[config.mk]
export PLATFORM = ihp-sg13g2
export DESIGN_NAME = sdram_port_arbiter
export DESIGN_NICKNAME = d
export VERILOG_FILES = /design/src/rtl/sdram_arb_pkg.sv /design/src/rtl/rr_picker.sv /design/src/rtl/sdram_port_arbiter.sv
export SDC_FILE = /design/constraint.sdc
export NUM_CORES = 1
export LEC_CHECK = 0
export ABC_CLOCK_PERIOD_IN_PS = 1200
export BUFFER_PORTS_ARGS = -buffer_cell sg13g2_buf_2
export CAP_MARGIN = 40
export CORE_MARGIN = 20
export CORE_UTILIZATION = 42
export CTS_CLUSTER_DIAMETER = 30
export DETAILED_ROUTE_END_ITERATION = 7
export PLACE_DENSITY = 0.78
export SLEW_MARGIN = 40
export SYNTH_ARGS = -nofsm -noshare
export SYNTH_HDL_FRONTEND = slang
export SYNTH_SLANG_ARGS = --single-unit
[constraint.sdc]
create_clock -name i_clk -period 1.2 [get_ports i_clk]
set_clock_uncertainty 0.2 [all_clocks]
set_input_delay 0.06 -clock i_clk [delete_from_list [all_inputs] [get_ports i_clk]]
set_output_delay 0.06 -clock i_clk [all_outputs]
set_load 0.005 [all_outputs]
[src/rtl/sdram_arb_pkg.sv]
// Shared types and constants for the SDRAM port arbiter.
package sdram_arb_pkg;

    localparam int ROW_W = 13;
    localparam int COL_W = 10;
    localparam int AW    = ROW_W + COL_W;

    typedef enum logic [2:0] {
        IDLE,
        ISSUE,
        WAIT_HI,
        WAIT_LO,
        DONE
    } arb_state_t;

    // Counter only has to reach TIMEOUT-1 before the timeout fires.
    function automatic int cnt_width(input int timeout);
        return (timeout < 3) ? 1 : $clog2(timeout);
    endfunction

endpackage

[src/rtl/rr_picker.sv]
// Combinational round-robin search: first request found after ptr, with wrap-around.
module rr_picker #(
    parameter int N  = 4,
    parameter int IW = 2
) (
    input  logic [N-1:0]  req,
    input  logic [IW-1:0] ptr,
    output logic [N-1:0]  gnt,
    output logic [IW-1:0] idx,
    output logic          any
);

    logic [IW-1:0] cand;

    always_comb begin
        gnt  = '0;
        idx  = '0;
        any  = 1'b0;
        cand = '0;
        for (int i = 1; i <= N; i++) begin
            cand = IW'((int'(ptr) + i) % N);
            if (!any && req[cand]) begin
                any       = 1'b1;
                gnt[cand] = 1'b1;
                idx       = cand;
            end
        end
    end

endmodule

[src/rtl/sdram_port_arbiter.sv]
// Shares one SDRAM controller between N_PORTS requesters and a reconfiguration requester,
// sequencing one transaction at a time on the controller's busy handshake.
module sdram_port_arbiter
    import sdram_arb_pkg::*;
#(
    parameter int N_PORTS     = 4,
    parameter int BA_WIDTH    = 2,
    parameter int D_WIDTH     = 16,
    parameter int A_ROW_WIDTH = ROW_W,
    parameter int A_COL_WIDTH = AW - ROW_W,
    parameter int A_WIDTH     = 13,
    parameter int TIMEOUT     = 64
) (
    input  logic                                         i_clk,
    input  logic                                         i_rst,
    input  logic [N_PORTS-1:0]                           i_req,
    input  logic [N_PORTS-1:0]                           i_req_rw,
    input  logic [N_PORTS*(A_ROW_WIDTH+A_COL_WIDTH)-1:0] i_req_addr,
    input  logic [N_PORTS*BA_WIDTH-1:0]                  i_req_ba,
    input  logic [N_PORTS*D_WIDTH-1:0]                   i_req_wdata,
    output logic [N_PORTS-1:0]                           o_done,
    output logic                                         o_err,
    output logic [D_WIDTH-1:0]                           o_rd_data,
    output logic [N_PORTS-1:0]                           o_grant,
    input  logic                                         i_cfg_req,
    input  logic [A_WIDTH-1:0]                           i_cfg_mode,
    output logic                                         o_cfg_done,
    output logic                                         o_initial,
    output logic                                         o_rw,
    output logic [A_ROW_WIDTH+A_COL_WIDTH-1:0]           o_addr,
    output logic [BA_WIDTH-1:0]                          o_ba,
    output logic [D_WIDTH-1:0]                           o_wdata,
    output logic                                         o_reconfig,
    output logic [A_WIDTH-1:0]                           o_mode,
    input  logic                                         i_busy,
    input  logic [D_WIDTH-1:0]                           i_rdata
);

    localparam int ADDR_W = A_ROW_WIDTH + A_COL_WIDTH;
    localparam int IW     = (N_PORTS > 1) ? $clog2(N_PORTS) : 1;
    localparam int CW     = cnt_width(TIMEOUT);

    arb_state_t        state_q, state_d;
    logic              cfg_q;
    logic              err_q;
    logic [CW-1:0]     cnt_q;
    logic [IW-1:0]     ptr_q;

    logic [N_PORTS-1:0] pick_gnt;
    logic [IW-1:0]      pick_idx;
    logic               pick_any;
    logic               start;
    logic               timeout_hit;

    logic               sel_rw;
    logic [ADDR_W-1:0]  sel_addr;
    logic [BA_WIDTH-1:0] sel_ba;
    logic [D_WIDTH-1:0] sel_wdata;

    rr_picker #(
        .N  (N_PORTS),
        .IW (IW)
    ) u_picker (
        .req (i_req),
        .ptr (ptr_q),
        .gnt (pick_gnt),
        .idx (pick_idx),
        .any (pick_any)
    );

    // Busy low in IDLE also covers controller init and auto-refresh.
    assign start       = (state_q == IDLE) && !i_busy && (i_cfg_req || pick_any);
    assign timeout_hit = (cnt_q == CW'(TIMEOUT - 1));

    // AND-OR mux of the winning port's command fields.
    always_comb begin
        sel_rw    = 1'b0;
        sel_addr  = '0;
        sel_ba    = '0;
        sel_wdata = '0;
        for (int p = 0; p < N_PORTS; p++) begin
            if (pick_gnt[p]) begin
                sel_rw    = i_req_rw[p];
                sel_addr  = i_req_addr[p*ADDR_W +: ADDR_W];
                sel_ba    = i_req_ba[p*BA_WIDTH +: BA_WIDTH];
                sel_wdata = i_req_wdata[p*D_WIDTH +: D_WIDTH];
            end
        end
    end

    // NOTE: sequential state uses non-blocking assignments so every flop samples pre-edge values.
    always_ff @(posedge i_clk or negedge i_rst) begin
        if (!i_rst) begin
            state_q <= IDLE;
        end else begin
            state_q <= state_d;
        end
    end

    // NOTE: every always_comb output gets a default first, otherwise a latch is inferred.
    always_comb begin
        state_d = state_q;
        case (state_q)
            IDLE:    if (start) state_d = ISSUE;
            ISSUE:   state_d = WAIT_HI;
            WAIT_HI: begin
                if (i_busy)           state_d = WAIT_LO;
                else if (timeout_hit) state_d = DONE;
            end
            WAIT_LO: if (!i_busy) state_d = DONE;
            DONE:    state_d = IDLE;
            default: state_d = IDLE;
        endcase
    end

    always_comb begin
        o_initial  = 1'b0;
        o_reconfig = 1'b0;
        o_done     = '0;
        o_cfg_done = 1'b0;
        o_err      = 1'b0;
        case (state_q)
            ISSUE: begin
                o_initial  = !cfg_q;
                o_reconfig = cfg_q;
            end
            DONE: begin
                o_done     = cfg_q ? '0 : o_grant;
                o_cfg_done = cfg_q;
                o_err      = err_q;
            end
            default: ;
        endcase
    end

    always_ff @(posedge i_clk or negedge i_rst) begin
        if (!i_rst) begin
            cfg_q     <= 1'b0;
            err_q     <= 1'b0;
            cnt_q     <= '0;
            ptr_q     <= IW'(N_PORTS - 1);
            o_grant   <= '0;
            o_rw      <= 1'b0;
            o_addr    <= '0;
            o_ba      <= '0;
            o_wdata   <= '0;
            o_rd_data <= '0;
            o_mode    <= '0;
        end else begin
            case (state_q)
                IDLE: begin
                    if (start) begin
                        err_q <= 1'b0;
                        if (i_cfg_req) begin
                            cfg_q  <= 1'b1;
                            o_mode <= i_cfg_mode;
                        end else begin
                            cfg_q   <= 1'b0;
                            o_grant <= pick_gnt;
                            ptr_q   <= pick_idx;
                            o_rw    <= sel_rw;
                            o_addr  <= sel_addr;
                            o_ba    <= sel_ba;
                            o_wdata <= sel_wdata;
                        end
                    end
                end
                ISSUE: cnt_q <= '0;
                WAIT_HI: begin
                    if (!i_busy) begin
                        if (timeout_hit) err_q <= 1'b1;
                        else             cnt_q <= cnt_q + CW'(1);
                    end
                end
                WAIT_LO: begin
                    if (!i_busy && !cfg_q && !o_rw) o_rd_data <= i_rdata;
                end
                DONE: begin
                    o_grant <= '0;
                    cfg_q   <= 1'b0;
                end
                default: ;
            endcase
        end
    end

endmodule

Word level (Yosys, flattened, before mapping)
Index checks and enable logic that the tools add are counted.
Widths: inputs -> output; s select.
- add/subtract/negate cells: 5
- magnitude comparators: 8
- reductions and logical operators: 30
- eq/ne operators: 12
- bitwise logic cells: 4
- multiplexer cells: 68
- operators with widths (kind ; number):
    $mux 23 ; 4
    $mux 16 ; 4
    $mux 4 ; 8
    $mux 1 ; 25
    $mux 2 ; 8
    $reduce_and 3->1 ; 5
    $lt 2x3->1 const B ; 4
    $mux 3 ; 4
    $mux 6 ; 2
    $ne 2x2->1 const B ; 6
    $or 4x4->4 ; 3
    $pmux 3 s4 ; 1
    $pmux 6 s2 ; 1
    $logic_and 1x1->1 ; 11
    $bmux 1 s2 ; 4
    $demux 1 s2 ; 4
    $ge 2x1->1 const B ; 4
    $pmux 4 s2 ; 1
    $add 6x1->6 const B ; 1
    $eq 3x2->1 const B ; 2
    $eq 6x6->1 const B ; 1
    $logic_not 1->1 ; 6
    $reduce_bool 2->1 ; 3
    $add 2x1->2 const B ; 2
    10 further kinds ; 13
- register bits after elaboration: 88
- input bits: 205

Logic depth before layout (Yosys ltp)
Gate-level depths: netlist of run 1.
- depth in word-level cells: 17
- gate-level depth with buffers: 9
- gate-level depth less buffers: 5

Hierarchy
From an unflattened synthesis of run 1, not the netlist that was laid out.
- cells, all modules: 548
- area total of the unflattened synthesis: 9242.6 um2
- by module, submodules not included (module ; cells an instance ; area each (um2) ; sequential area each (um2) ; times used):
    sdram_port_arbiter ; 511 ; 8899.7 ; 4311.0 ; 1
    rr_picker ; 37 ; 342.9 ; 0.0 ; 1

Worst setup path before layout of run 1
No wires, ideal clock.
- path kind: register to register
- start point: register state_q[1]
- end point: register o_wdata[3]
- path buffers: 3
- path slack: -72 ps
- library setup time: 130 ps
- data arrival time: 942 ps
- period minus slack after synthesis: 1272 ps
- data required time: 870 ps
- stages on the path, launching flop included: 9
- path through: dfrbpq_1 -> buf_4 -> nor4_2 -> nand2_2 -> or2_1 -> buf_4 -> buf_8 -> a221oi_1 -> a22oi_1
- word-level cells in the longest chain between the ends: 4
- RTL lines (what ; RTL line ; RTL):
    start: declaration ; sdram_port_arbiter.sv:43 ; arb_state_t state_q, state_d;
    start signal: assignment ; sdram_port_arbiter.sv:96 ; state_q <= state_d;
    $logic_not 3->1 (*) ; sdram_port_arbiter.sv:72, sdram_port_arbiter.sv:150 ;
    $logic_and 1x1->1 (2 in series) ; sdram_port_arbiter.sv:72 ; assign start = (state_q == IDLE) && !i_busy && (i_cfg_req || pick_any);
    $reduce_and 3->1 (no line) (*) ; n/a ;
    end signal: assignment ; sdram_port_arbiter.sv:164 ; o_wdata <= sel_wdata;
    end: declaration ; sdram_port_arbiter.sv:32 ; output logic [D_WIDTH-1:0] o_wdata,
Every way passes the cells marked *; elsewhere a longest branch is shown, timed or not.
A chain may end at the register's enable or synchronous reset.

Worst setup path in the final report of run 1
- start point: register state_q[0]
- end point: register o_ba[1]
- word-level cells in the longest chain between the ends: 4
- RTL lines (what ; RTL line ; RTL):
    $logic_not 3->1 (*) ; sdram_port_arbiter.sv:72, sdram_port_arbiter.sv:150 ;
    $logic_and 1x1->1 (2 in series) ; sdram_port_arbiter.sv:72 ;
    $reduce_and 3->1 (no line) (*) ; n/a ;
    end signal: assignment ; sdram_port_arbiter.sv:163 ; o_ba <= sel_ba;
    end: declaration ; sdram_port_arbiter.sv:31 ; output logic [BA_WIDTH-1:0] o_ba,
Marked as above.

==> flow_summary_export.csv, run 1 <==
group,metric,value,unit
status,run_status,"finished with violations",
status,violations,"fanout limit, setup timing",
cells_and_area,layout-drive-gt1-share,39.11,%
clocking,clk_path_buf_depth,2,
cells_and_area,fin_util,87.82,%
routing,vias,7457,
place,hpwl,22380,um
clocking,clock_latency,0.29,ns
synthesis,synth_fp_nets,663,
clocking,clk_pin_slew_worst_paths,0.03,ns
synthesis,synth_top_area_cell,"dfrbpq_1",
job,drv_cap,0,
routing,drtIter0Drc,831,
global_route,use_metal3,18.76,%
global_route,grt_util_metal2,40.50,%
clocking,cts_sinks,88,
synthesis,synth_area_leaders,"dfrbpq_1 (52%), a22oi_1 (11%), a221oi_1 (7.6%), mux2_1 (6.5%), inv_1 (3.3%)",
floorplanning,die_x,181.1,um
synthesis,synthFlopType,"dfrbpq_1",
sta,fin_ws,-0.2728,ns
floorplanning,chipHeight,181.1,um
global_route,grt_overflow_total,0,
global_route,grt_pass1_wl,54500,um
floorplanning,nWellTaps,0,
cells_and_area,multi_input_area,3322,sq um
floorplanning,core_area,19140,sq um
critical_path,crit_required,1.16,ns
routing,dr_wl_metal3,15500,um
cells_and_area,fillCellCount,486,
sta,period_needed,1.473,ns
critical_path,crit_fanout,6,
synthesis,synth_common_cells,"dfrbpq_1 (88), a22oi_1 (87), inv_1 (50), a221oi_1 (44), mux2_1 (30)",
routing,wl_metal4,7587,um
routing,drc,0,
critical_path,crit_type,"reg -> reg",
floorplanning,die_area,32800,sq um
sta,maxSlewHeadroom,88.83,%
routing,firstDrtPassIters,5,
synthesis,yosys_warnings,1,
cells_and_area,diodes,0,
synthesis,yosysMostFrequentCell,"dfrbpq_1",
synthesis,syn_area_per_cell,18.26,sq um
critical_path,startpoint_type,"flop",
clocking,numCtsBuffers,17,
critical_path,cp-end-kind,"flop",
place,placed_cells,813,
sta,fin_crit_sh,122.7,%
power,peakVddDrop,9977,uV
sta,fin_setup_tns,-12.03,ns
cells_and_area,seqCellArea,4320,sq um
floorplanning,start_util,43.70,%
floorplanning,rows,36,
sta,hold_viol,0,
global_route,grt_usage,15.19,%
power,p_per_area,895.4,nW/um^2
global_route,grt.busiest_layer,"Metal2",
global_route,grt_max_degree,17,
sta,hold_slack,0.03836,ns
synthesis,ys_types,29,
global_route,grt_pass1_vias,6488,
clocking,cts_htree_levels,4,
synthesis,netlist_instances,458,
place,place.gp.congestion,0.6815,
sta,maxSlewViolCount,0,
synthesis,synth_area,8364,sq um
sta,drv_fanout,1,
sta,fmax,0.6790,GHz
power,power.total,15.05,mW
clocking,cts_tree,"built",
clocking,root_buffer,"buf_8",
routing,drt-metal2-wl,21300,um
cells_and_area,syn_to_final_growth,100.9,%
cells_and_area,nNetsFinal,1278,
global_route,antenna_found_initial,0,
synthesis,ys_seq_elements,88,
routing,wl_per_cell,41.29,um
power,p_leak,385.2,nW
routing,ant_nets,0,
synthesis,synth_top_area_share,51.56,%
routing,routed_wl,44550,um
place,port_buffers,287,
sta,rsz0062_at_grt,"true",
synthesis,ys_seq_area_share,51.56,%
worst_hold_path,holdCritPathClass,"in -> reg",
sta,finalSetupViolCount,79,
cells_and_area,final_cells,1079,
routing,viasPerCell,6.911,
sta,tightest_slew,0.2800,ns
floorplanning,io_pins,288,
global_route,use_metal4,4.715,%
critical_path,arrival,1.43,ns
[stage by stage]
stage          setup slack, ns  instance area, sq um
2_1_floorplan         -0.05108                  8401
3_3_place_gp           -0.1203                 11660
3_5_place_dp           -0.1860                 11670
4_1_cts                -0.1180                 15770
5_1_grt                -0.2877                 16810
6_report               -0.2728                 16810
[power by group]
| part | total (mW) | switching (mW) | internal, mW |
|---|---|---|---|
| sequential | 6.39 | 0.642 | 5.75 |
| combinational | 5.59 | 2.54 | 3.05 |
| clock | 3.07 | 1.05 | 2.01 |
| total | 15.0 | 4.24 | 10.8 |
[layout by cell type, fill, tap and decap left out, drive strengths merged]
cell type    instances
and3                 3
a21o                 5
dlygate4sd3        203
a221oi              44
nand4                1
nor3                 3
nor4                 8
and4                 1
or2                  5
buf                457
and2                 8
inv                 58
a21oi               10
o21ai               17
dfrbpq              88
a22oi               87
nor2                10
mux2                30
nand3                6
nand3b               2
nand2               23
nor2b                4
or3                  2
nand2b               4
[sequential cells by signal, summed over array words and instances (netlist names)]
name	flops
state_q	3
ptr_q	2
o_grant	4
o_wdata	16
cnt_q	6
err_q	1
cfg_q	1
o_ba	2
o_mode	13
o_rd_data	16
o_addr	23
o_rw	1
[timing repair]
| action | 4_1_cts | 5_1_grt |
|---|---|---|
| hold buffers | 173 | 30 |
| pin swaps | 20 | 42 |
| endpoints found under the setup margin | 72 | 93 |
| hold endpoints to repair | 90 | 30 |
| setup buffers | 24 | 21 |
| gates resized for setup | 44 | 62 |
[critical path: stages (launching register included)]
cell and delay [ns]:
dfrbpq_2 0.19, nor4_2 0.17, nand2_2 0.09, or2_1 0.16
buf_8 0.12, buf_16 0.08, a221oi_1 0.17, a22oi_1 0.13
[per-layer routing]
layer / vias to the layer above / part of all wire, %
Metal1: 3031 / -
Metal2: 3596 / 48
Metal3: 803 / 35
Metal4: 27 / 17
Metal5: - / 0.38
[area by class of cell]
class | count | share of cell area, %
clock buffer | 17 | 4.459
clock inverter | 8 | 0.2591
inverter | 50 | 1.630
multi-input combinational | 273 | 19.77
sequential | 88 | 25.70
timing repair buffer | 643 | 48.18
[path summary, 6_finish.rpt]
kind / startpoint / end / slack (ns) / depth (start not counted)
max: state_q[0] / o_ba[1] / -0.27 / 7
min: i_req[3] / ptr_q[0] / 0.04 / 5
max reg2reg: state_q[0] / o_ba[1] / -0.27 / 7
min reg2reg: err_q / err_q / 0.10 / 2
max in group asynchronous: i_rst / o_grant[3] / 0.07 / 5
min in group asynchronous: i_rst / o_addr[4] / 0.22 / 2
[kinds of logic after synthesis]
family / synth area share (%)
mux: 6.510
compound gates: 22.62
simple gates: 9.006
buf+inv: 10.31
flops: 51.56
Power figures use the tool's default switching activity.
==> inputs of run 2 (changes only) <==
--- a/config.mk
+++ b/config.mk
@@ -9,10 +9,11 @@
 export BUFFER_PORTS_ARGS = -buffer_cell sg13g2_buf_2
 export CAP_MARGIN = 40
 export CORE_MARGIN = 20
-export CORE_UTILIZATION = 42
+export CORE_UTILIZATION = 43
+export CTS_BUF_LIST = sg13g2_buf_4
 export CTS_CLUSTER_DIAMETER = 30
 export DETAILED_ROUTE_END_ITERATION = 7
-export PLACE_DENSITY = 0.78
+export PLACE_DENSITY = 0.8
 export SLEW_MARGIN = 40
 export SYNTH_ARGS = -nofsm -noshare
 export SYNTH_HDL_FRONTEND = slang
==> flow_summary_export.csv, run 2 (synthesis gave the netlist of run 1 again) <==
group,metric,value,unit
sta,maxSlewHeadroom,89.41,%
job,drv_cap,0,
floorplanning,die_x,179.5,um
cells_and_area,regMostFlops,"o_addr",
place,place.gp.congestion,0.6244,
worst_hold_path,holdCritPathClass,"in -> reg",
power,clkPwrFrac,10.0,%
power,p_comb_share,42.1,%
place,hpwl,22480,um
sta,period_needed,1.459,ns
place,placed_area,11670,sq um
sta,maxSlewViolCount,0,
clocking,cts_sinks,88,
floorplanning,chipHeight,179.5,um
cells_and_area,syn_to_final_growth,94.97,%
routing,ant_nets,0,
routing,firstDrtPassIters,5,
floorplanning,core_area,18940,sq um
floorplanning,start_util,44.16,%
sta,fin_ws,-0.2591,ns
clocking,cts_htree_levels,4,
power,p_int,9.311,mW
cells_and_area,fillCellCount,522,
global_route,grt_overflow_total,0,
routing,routed_wl,42560,um
power,seqPwrFrac,48.0,%
status,run_status,"finished with violations",
critical_path,startpoint_type,"flop",
clocking,numCtsBuffers,17,
clocking,cts_tree,"built",
global_route,antenna_found_initial,0,
clocking,clock_latency,0.29,ns
cells_and_area,layout-drive-gt1-share,39.57,%
floorplanning,nWellTaps,0,
cells_and_area,final_cell_mix,"buf_2 (315), dlygate4sd3_1 (204), a22oi_1 (87)",
cells_and_area,final_common_cell,"buf_2",
floorplanning,io_pins,288,
global_route,grt_pass1_vias,6566,
cells_and_area,finalInstanceArea,16310,sq um
routing,drc,0,
critical_path,crit_required,1.16,ns
critical_path,crit_fanout,8,
cells_and_area,seqCellArea,4320,sq um
cells_and_area,nNetsFinal,1278,
power,switching_share,29.70,%
sta,tightest_slew,0.2656,ns
clocking,root_buffer,"buf_4",
floorplanning,die_area,32210,sq um
power,peakVddDrop,11510,uV
critical_path,crit_type,"reg -> reg",
critical_path,cp-end-kind,"flop",
routing,viasPerCell,6.721,
global_route,grt_max_degree,17,
power,p_switching,3.933,mW
power,p_per_area,812.2,nW/um^2
sta,hold_slack,-0.03730,ns
clocking,clk_path_buf_depth,2,
sta,fin_crit_sh,121.6,%
power,p_leak,385.4,nW
cells_and_area,multi_input_area,3315,sq um
sta,hold_viol,1,
cells_and_area,largest_reg_flops,23,
global_route,grt_usage,15.35,%
sta,fmax,0.6853,GHz
cells_and_area,diodes,0,
sta,finalSetupViolCount,79,
routing,vias,7252,
global_route,grt_pass1_wl,53270,um
critical_path,arrival,1.42,ns
routing,drtIter0Drc,819,
sta,drv_fanout,1,
sta,rsz0062_at_grt,"true",
floorplanning,rows,36,
cells_and_area,reg.largest.list,"o_addr (23), o_rd_data (16), o_wdata (16)",
place,port_buffers,287,
routing,wl_per_cell,39.44,um
status,violations,"hold timing, fanout limit, setup timing",
clocking,clk_pin_slew_worst_paths,0.06,ns
[run 2: cell count changes in the layout (fill, tap and decap cells not counted), sizes merged]
cell         delta
buf             -1
dlygate4sd3     +1
[run 2: worst max-delay path, cell delays in order (launching register included)]
cell      delay [ns]
dfrbpq_2        0.20
nor4_2          0.19
nand2_2         0.08
or2_1           0.13
buf_8           0.11
buf_16          0.09
a221oi_1        0.18
a22oi_1         0.14
[run 2: per-layer routing]
metal	track usage (%)	vias up	wire length, um
Metal5	0	-	114
Metal1	-	3033	-
Metal2	39.42	3392	20230
Metal3	19.72	802	15500
Metal4	5.215	25	6713
[run 2: power by group through the flow]
| stage | logic, mW | clock network [mW] | registers (mW) |
|---|---|---|---|
| after global routing | 5.86 | 1.42 | 6.41 |
| after global placement | 3.77 | 0 | 6.19 |
| final | 5.57 | 1.32 | 6.35 |
| after CTS | 4.77 | 1.26 | 6.23 |
| after detailed placement | 3.89 | 0 | 6.25 |
| after floorplan | 1.86 | 0 | 6.16 |
[run 2: path summary, 6_finish.rpt]
check                              end  cells after the start  slack (ns)   startpoint
max                         o_addr[13]                      7       -0.26   state_q[0]
min                              cfg_q                      5       -0.04       i_busy
max reg2reg                 o_addr[13]                      7       -0.26   state_q[0]
min reg2reg                o_wdata[10]                      2        0.11  o_wdata[10]
max in group asynchronous    o_mode[2]                      4        0.19        i_rst
min in group asynchronous  o_wdata[10]                      2        0.21        i_rst
[run 2: per-stage QoR]
step | worst slack [ns] | instances | total power, mW | utilization (%) | TNS, ns
2_1_floorplan | -0.05108 | 458 | 8.019 | - | -2.104
3_3_place_gp | -0.1254 | 815 | 9.969 | 61.62 | -3.757
3_5_place_dp | -0.1906 | 815 | 10.14 | 61.62 | -7.033
4_1_cts | -0.1224 | 1033 | 12.26 | 81.18 | -4.705
5_1_grt | -0.3225 | 1079 | 13.69 | 86.09 | -17.30
6_report | -0.2591 | 1079 | 13.24 | 86.09 | -12.29
[run 2: layout make-up]
type	count	area share, %
clock buffers	17	1.513
flip-flops and latches	88	26.49
inverters	50	1.680
repair buffers	643	49.72
clock inverters	8	0.2670
multi-input cells	273	20.33
[run 2: repair_timing]
| action | in CTS | in global routing |
|---|---|---|
| hold buffers | 173 | 31 |
| setup endpoints to repair | 84 | 92 |
| setup buffers | 20 | 19 |
| endpoints found under the hold margin | 89 | 30 |
| pin swaps | 51 | 47 |
| resized for setup | 60 | 37 |
==> inputs of run 3 (changes only) <==
--- a/config.mk
+++ b/config.mk
@@ -5,15 +5,16 @@
 export SDC_FILE = /design/constraint.sdc
 export NUM_CORES = 1
 export LEC_CHECK = 0
-export ABC_CLOCK_PERIOD_IN_PS = 1200
+export ABC_CLOCK_PERIOD_IN_PS = 1600
 export BUFFER_PORTS_ARGS = -buffer_cell sg13g2_buf_2
 export CAP_MARGIN = 40
 export CORE_MARGIN = 20
-export CORE_UTILIZATION = 43
+export CORE_UTILIZATION = 45
 export CTS_BUF_LIST = sg13g2_buf_4
 export CTS_CLUSTER_DIAMETER = 30
 export DETAILED_ROUTE_END_ITERATION = 7
 export PLACE_DENSITY = 0.8
+export SKIP_CTS_REPAIR_TIMING = 1
 export SLEW_MARGIN = 40
 export SYNTH_ARGS = -nofsm -noshare
 export SYNTH_HDL_FRONTEND = slang
==> constraint.sdc (replaced) <==
create_clock -name i_clk -period 1.6 [get_ports i_clk]
set_clock_uncertainty 0.2 [all_clocks]
set_input_delay 0.08 -clock i_clk [delete_from_list [all_inputs] [get_ports i_clk]]
set_output_delay 0.08 -clock i_clk [all_outputs]
set_load 0.005 [all_outputs]
==> flow_summary_export.csv, run 3 (synthesis gave the netlist of run 1 again) <==
group,metric,value,unit
status,run_status,"finished with violations",
status,violations,"hold timing, fanout limit",
cells_and_area,final_cells,964,
sta,fin_ws,0.02224,ns
routing,drc,0,
floorplanning,rows,35,
floorplanning,start_util,46.54,%
clocking,clk_pin_slew_worst_paths,0.05,ns
power,p_per_area,621.2,nW/um^2
cells_and_area,fin_util,77.76,%
global_route,grt_overflow_total,0,
critical_path,slowest_delay,0.20,ns
routing,firstDrtPassIters,4,
critical_path,cp-end-kind,"output pin",
cells_and_area,multi_input_area,3197,sq um
routing,drtIter0Drc,564,
sta,hold_slack,-0.1686,ns
power,seqPwrFrac,54.4,%
place,placed_cells,776,
worst_hold_path,min_to,"o_wdata[8]",
place,dp_worst_setup_slack,0.04033,ns
cells_and_area,largest_reg_flops,23,
routing,wl_per_cell,35.44,um
floorplanning,nWellTaps,0,
cells_and_area,regMostFlops,"o_addr",
routing,viasPerCell,6.611,
global_route,grt_pass1_wl,37300,um
power,switching_share,28.03,%
cells_and_area,diodes,0,
place,port_buffers,287,
power,p_switching,2.433,mW
cells_and_area,fillCellCount,650,
critical_path,arrival,1.30,ns
critical_path,startpoint_type,"flop",
power,clkPwrFrac,10.6,%
cells_and_area,nNetsFinal,1163,
worst_hold_path,hp-start,"i_req_wdata[56]",
floorplanning,die_x,176.3,um
critical_path,worstReg2RegEnd,"o_addr[14]",
global_route,antenna_found_initial,0,
sta,drv_fanout,1,
clocking,clock_latency,0.29,ns
place,hpwl,21950,um
critical_path,crit_type,"reg -> out",
critical_path,crit_required,1.32,ns
sta,tightest_slew,0.2563,ns
global_route,grt_usage,10.70,%
sta,maxSlewViolCount,0,
power,p_comb_share,35.0,%
global_route,grt_pass1_vias,5072,
cells_and_area,layout-drive-gt1-share,34.65,%
clocking,cts_htree_levels,4,
routing,drt-metal2-wl,17830,um
sta,maxSlewHeadroom,89.78,%
sta,finalSetupViolCount,0,
sta,fmax,0.6338,GHz
routing,dr.max_layer_used,"Metal5",
routing,wl_metal4,4494,um
place,place.gp.congestion,0.6256,
critical_path,crit_slowest_cell,"dfrbpq_1",
global_route,grt_max_degree,17,
clocking,root_buffer,"buf_4",
critical_path,rr_worst_depth,7,
job,drv_cap,0,
floorplanning,core_area,17970,sq um
floorplanning,io_pins,288,
worst_hold_path,hold_depth,3,
critical_path,cp_common_cell,"and2_2",
critical_path,r2r_setup_slack,0.03,ns
routing,routed_wl,34170,um
cells_and_area,final_common_cell,"buf_2",
routing,dr_wl_metal3,11810,um
power,peakVddDrop,19600,uV
cells_and_area,seqCellArea,4313,sq um
clocking,cts_tree,"built",
routing,ant_nets,0,
sta,period_needed,1.578,ns
clocking,numCtsBuffers,17,
floorplanning,chipHeight,176.3,um
power,p_int,6.247,mW
cells_and_area,reg.largest.list,"o_addr (23), o_rd_data (16), o_wdata (16)",
cells_and_area,syn_to_final_growth,67.07,%
sta,fin_crit_sh,98.61,%
clocking,clk_path_buf_depth,2,
floorplanning,die_area,31090,sq um
clocking,cts_sinks,88,
critical_path,crit_chain,"buf_1, nor2_1, and2_2, and2_2, and2_1, buf_2",
cells_and_area,final_cell_mix,"buf_2 (302), dlygate4sd3_1 (161), a22oi_1 (87), dfrbpq_1 (87), buf_1 (59)",
sta,hold_viol,42,
power,p_leak,404.7,nW
critical_path,crit_fanout,7,
routing,vias,6373,
worst_hold_path,holdCritPathClass,"in -> reg",
critical_path,reg2reg_from,"ptr_q[1]",
[run 3: worst max-delay path, delay by kind of cell, from the launching register on]
kind                   cells  cell delay (ns)
buffers and inverters      2             0.23
AND/OR/NAND/NOR            4             0.59
flip-flops                 1             0.20
[run 3: area by class of cell]
class / count / area share [%]
Timing Repair Buffer: 528 / 42.24
Sequential cell: 88 / 30.86
Multi-Input combinational cell: 273 / 22.88
Inverter: 50 / 1.948
Clock buffer: 17 / 1.766
Clock inverter: 8 / 0.3116
[run 3: power groups by stage]
stage          sequential (mW)  combinational, mW  clock, mW
2_1_floorplan             4.62               1.38          0
3_3_place_gp              4.66               2.52          0
3_5_place_dp              4.70               2.62          0
4_1_cts                   4.67               2.62      0.921
5_1_grt                   4.78               3.27       1.00
6_report                  4.72               3.04      0.920
[run 3: through the flow]
stage	hold WS [ns]	total power [mW]	cell area, sq um	TNS (ns)
after floorplan	-0.02299	6.001	8364	0
after global placement	0.07282	7.180	11020	0
after detailed placement	0.07319	7.321	11020	0
after CTS	-0.2338	8.216	11310	-0.2927
after global routing	-0.1998	9.056	13970	-0.5629
final	-0.1686	8.681	13970	0
[run 3: worst max-delay path by stage]
stage	start	cells past startpoint	end	slack, ns
CTS	state_q[1]	6	o_done[1]	-0.08
global placement	ptr_q[1]	8	o_wdata[9]	0.12
floorplan	state_q[1]	8	o_wdata[3]	0.33
detailed placement	ptr_q[1]	8	o_wdata[7]	0.04
finish	state_q[1]	6	o_done[1]	0.02
global route	state_q[0]	6	o_done[1]	-0.07
[run 3: routing by layer]
layer / global-route usage [%] / vias to the layer above
Metal1: - / 2796
Metal2: 28.42 / 3005
Metal3: 15.43 / 568
Metal4: 0.4678 / 4
Metal5: 0.09084 / -
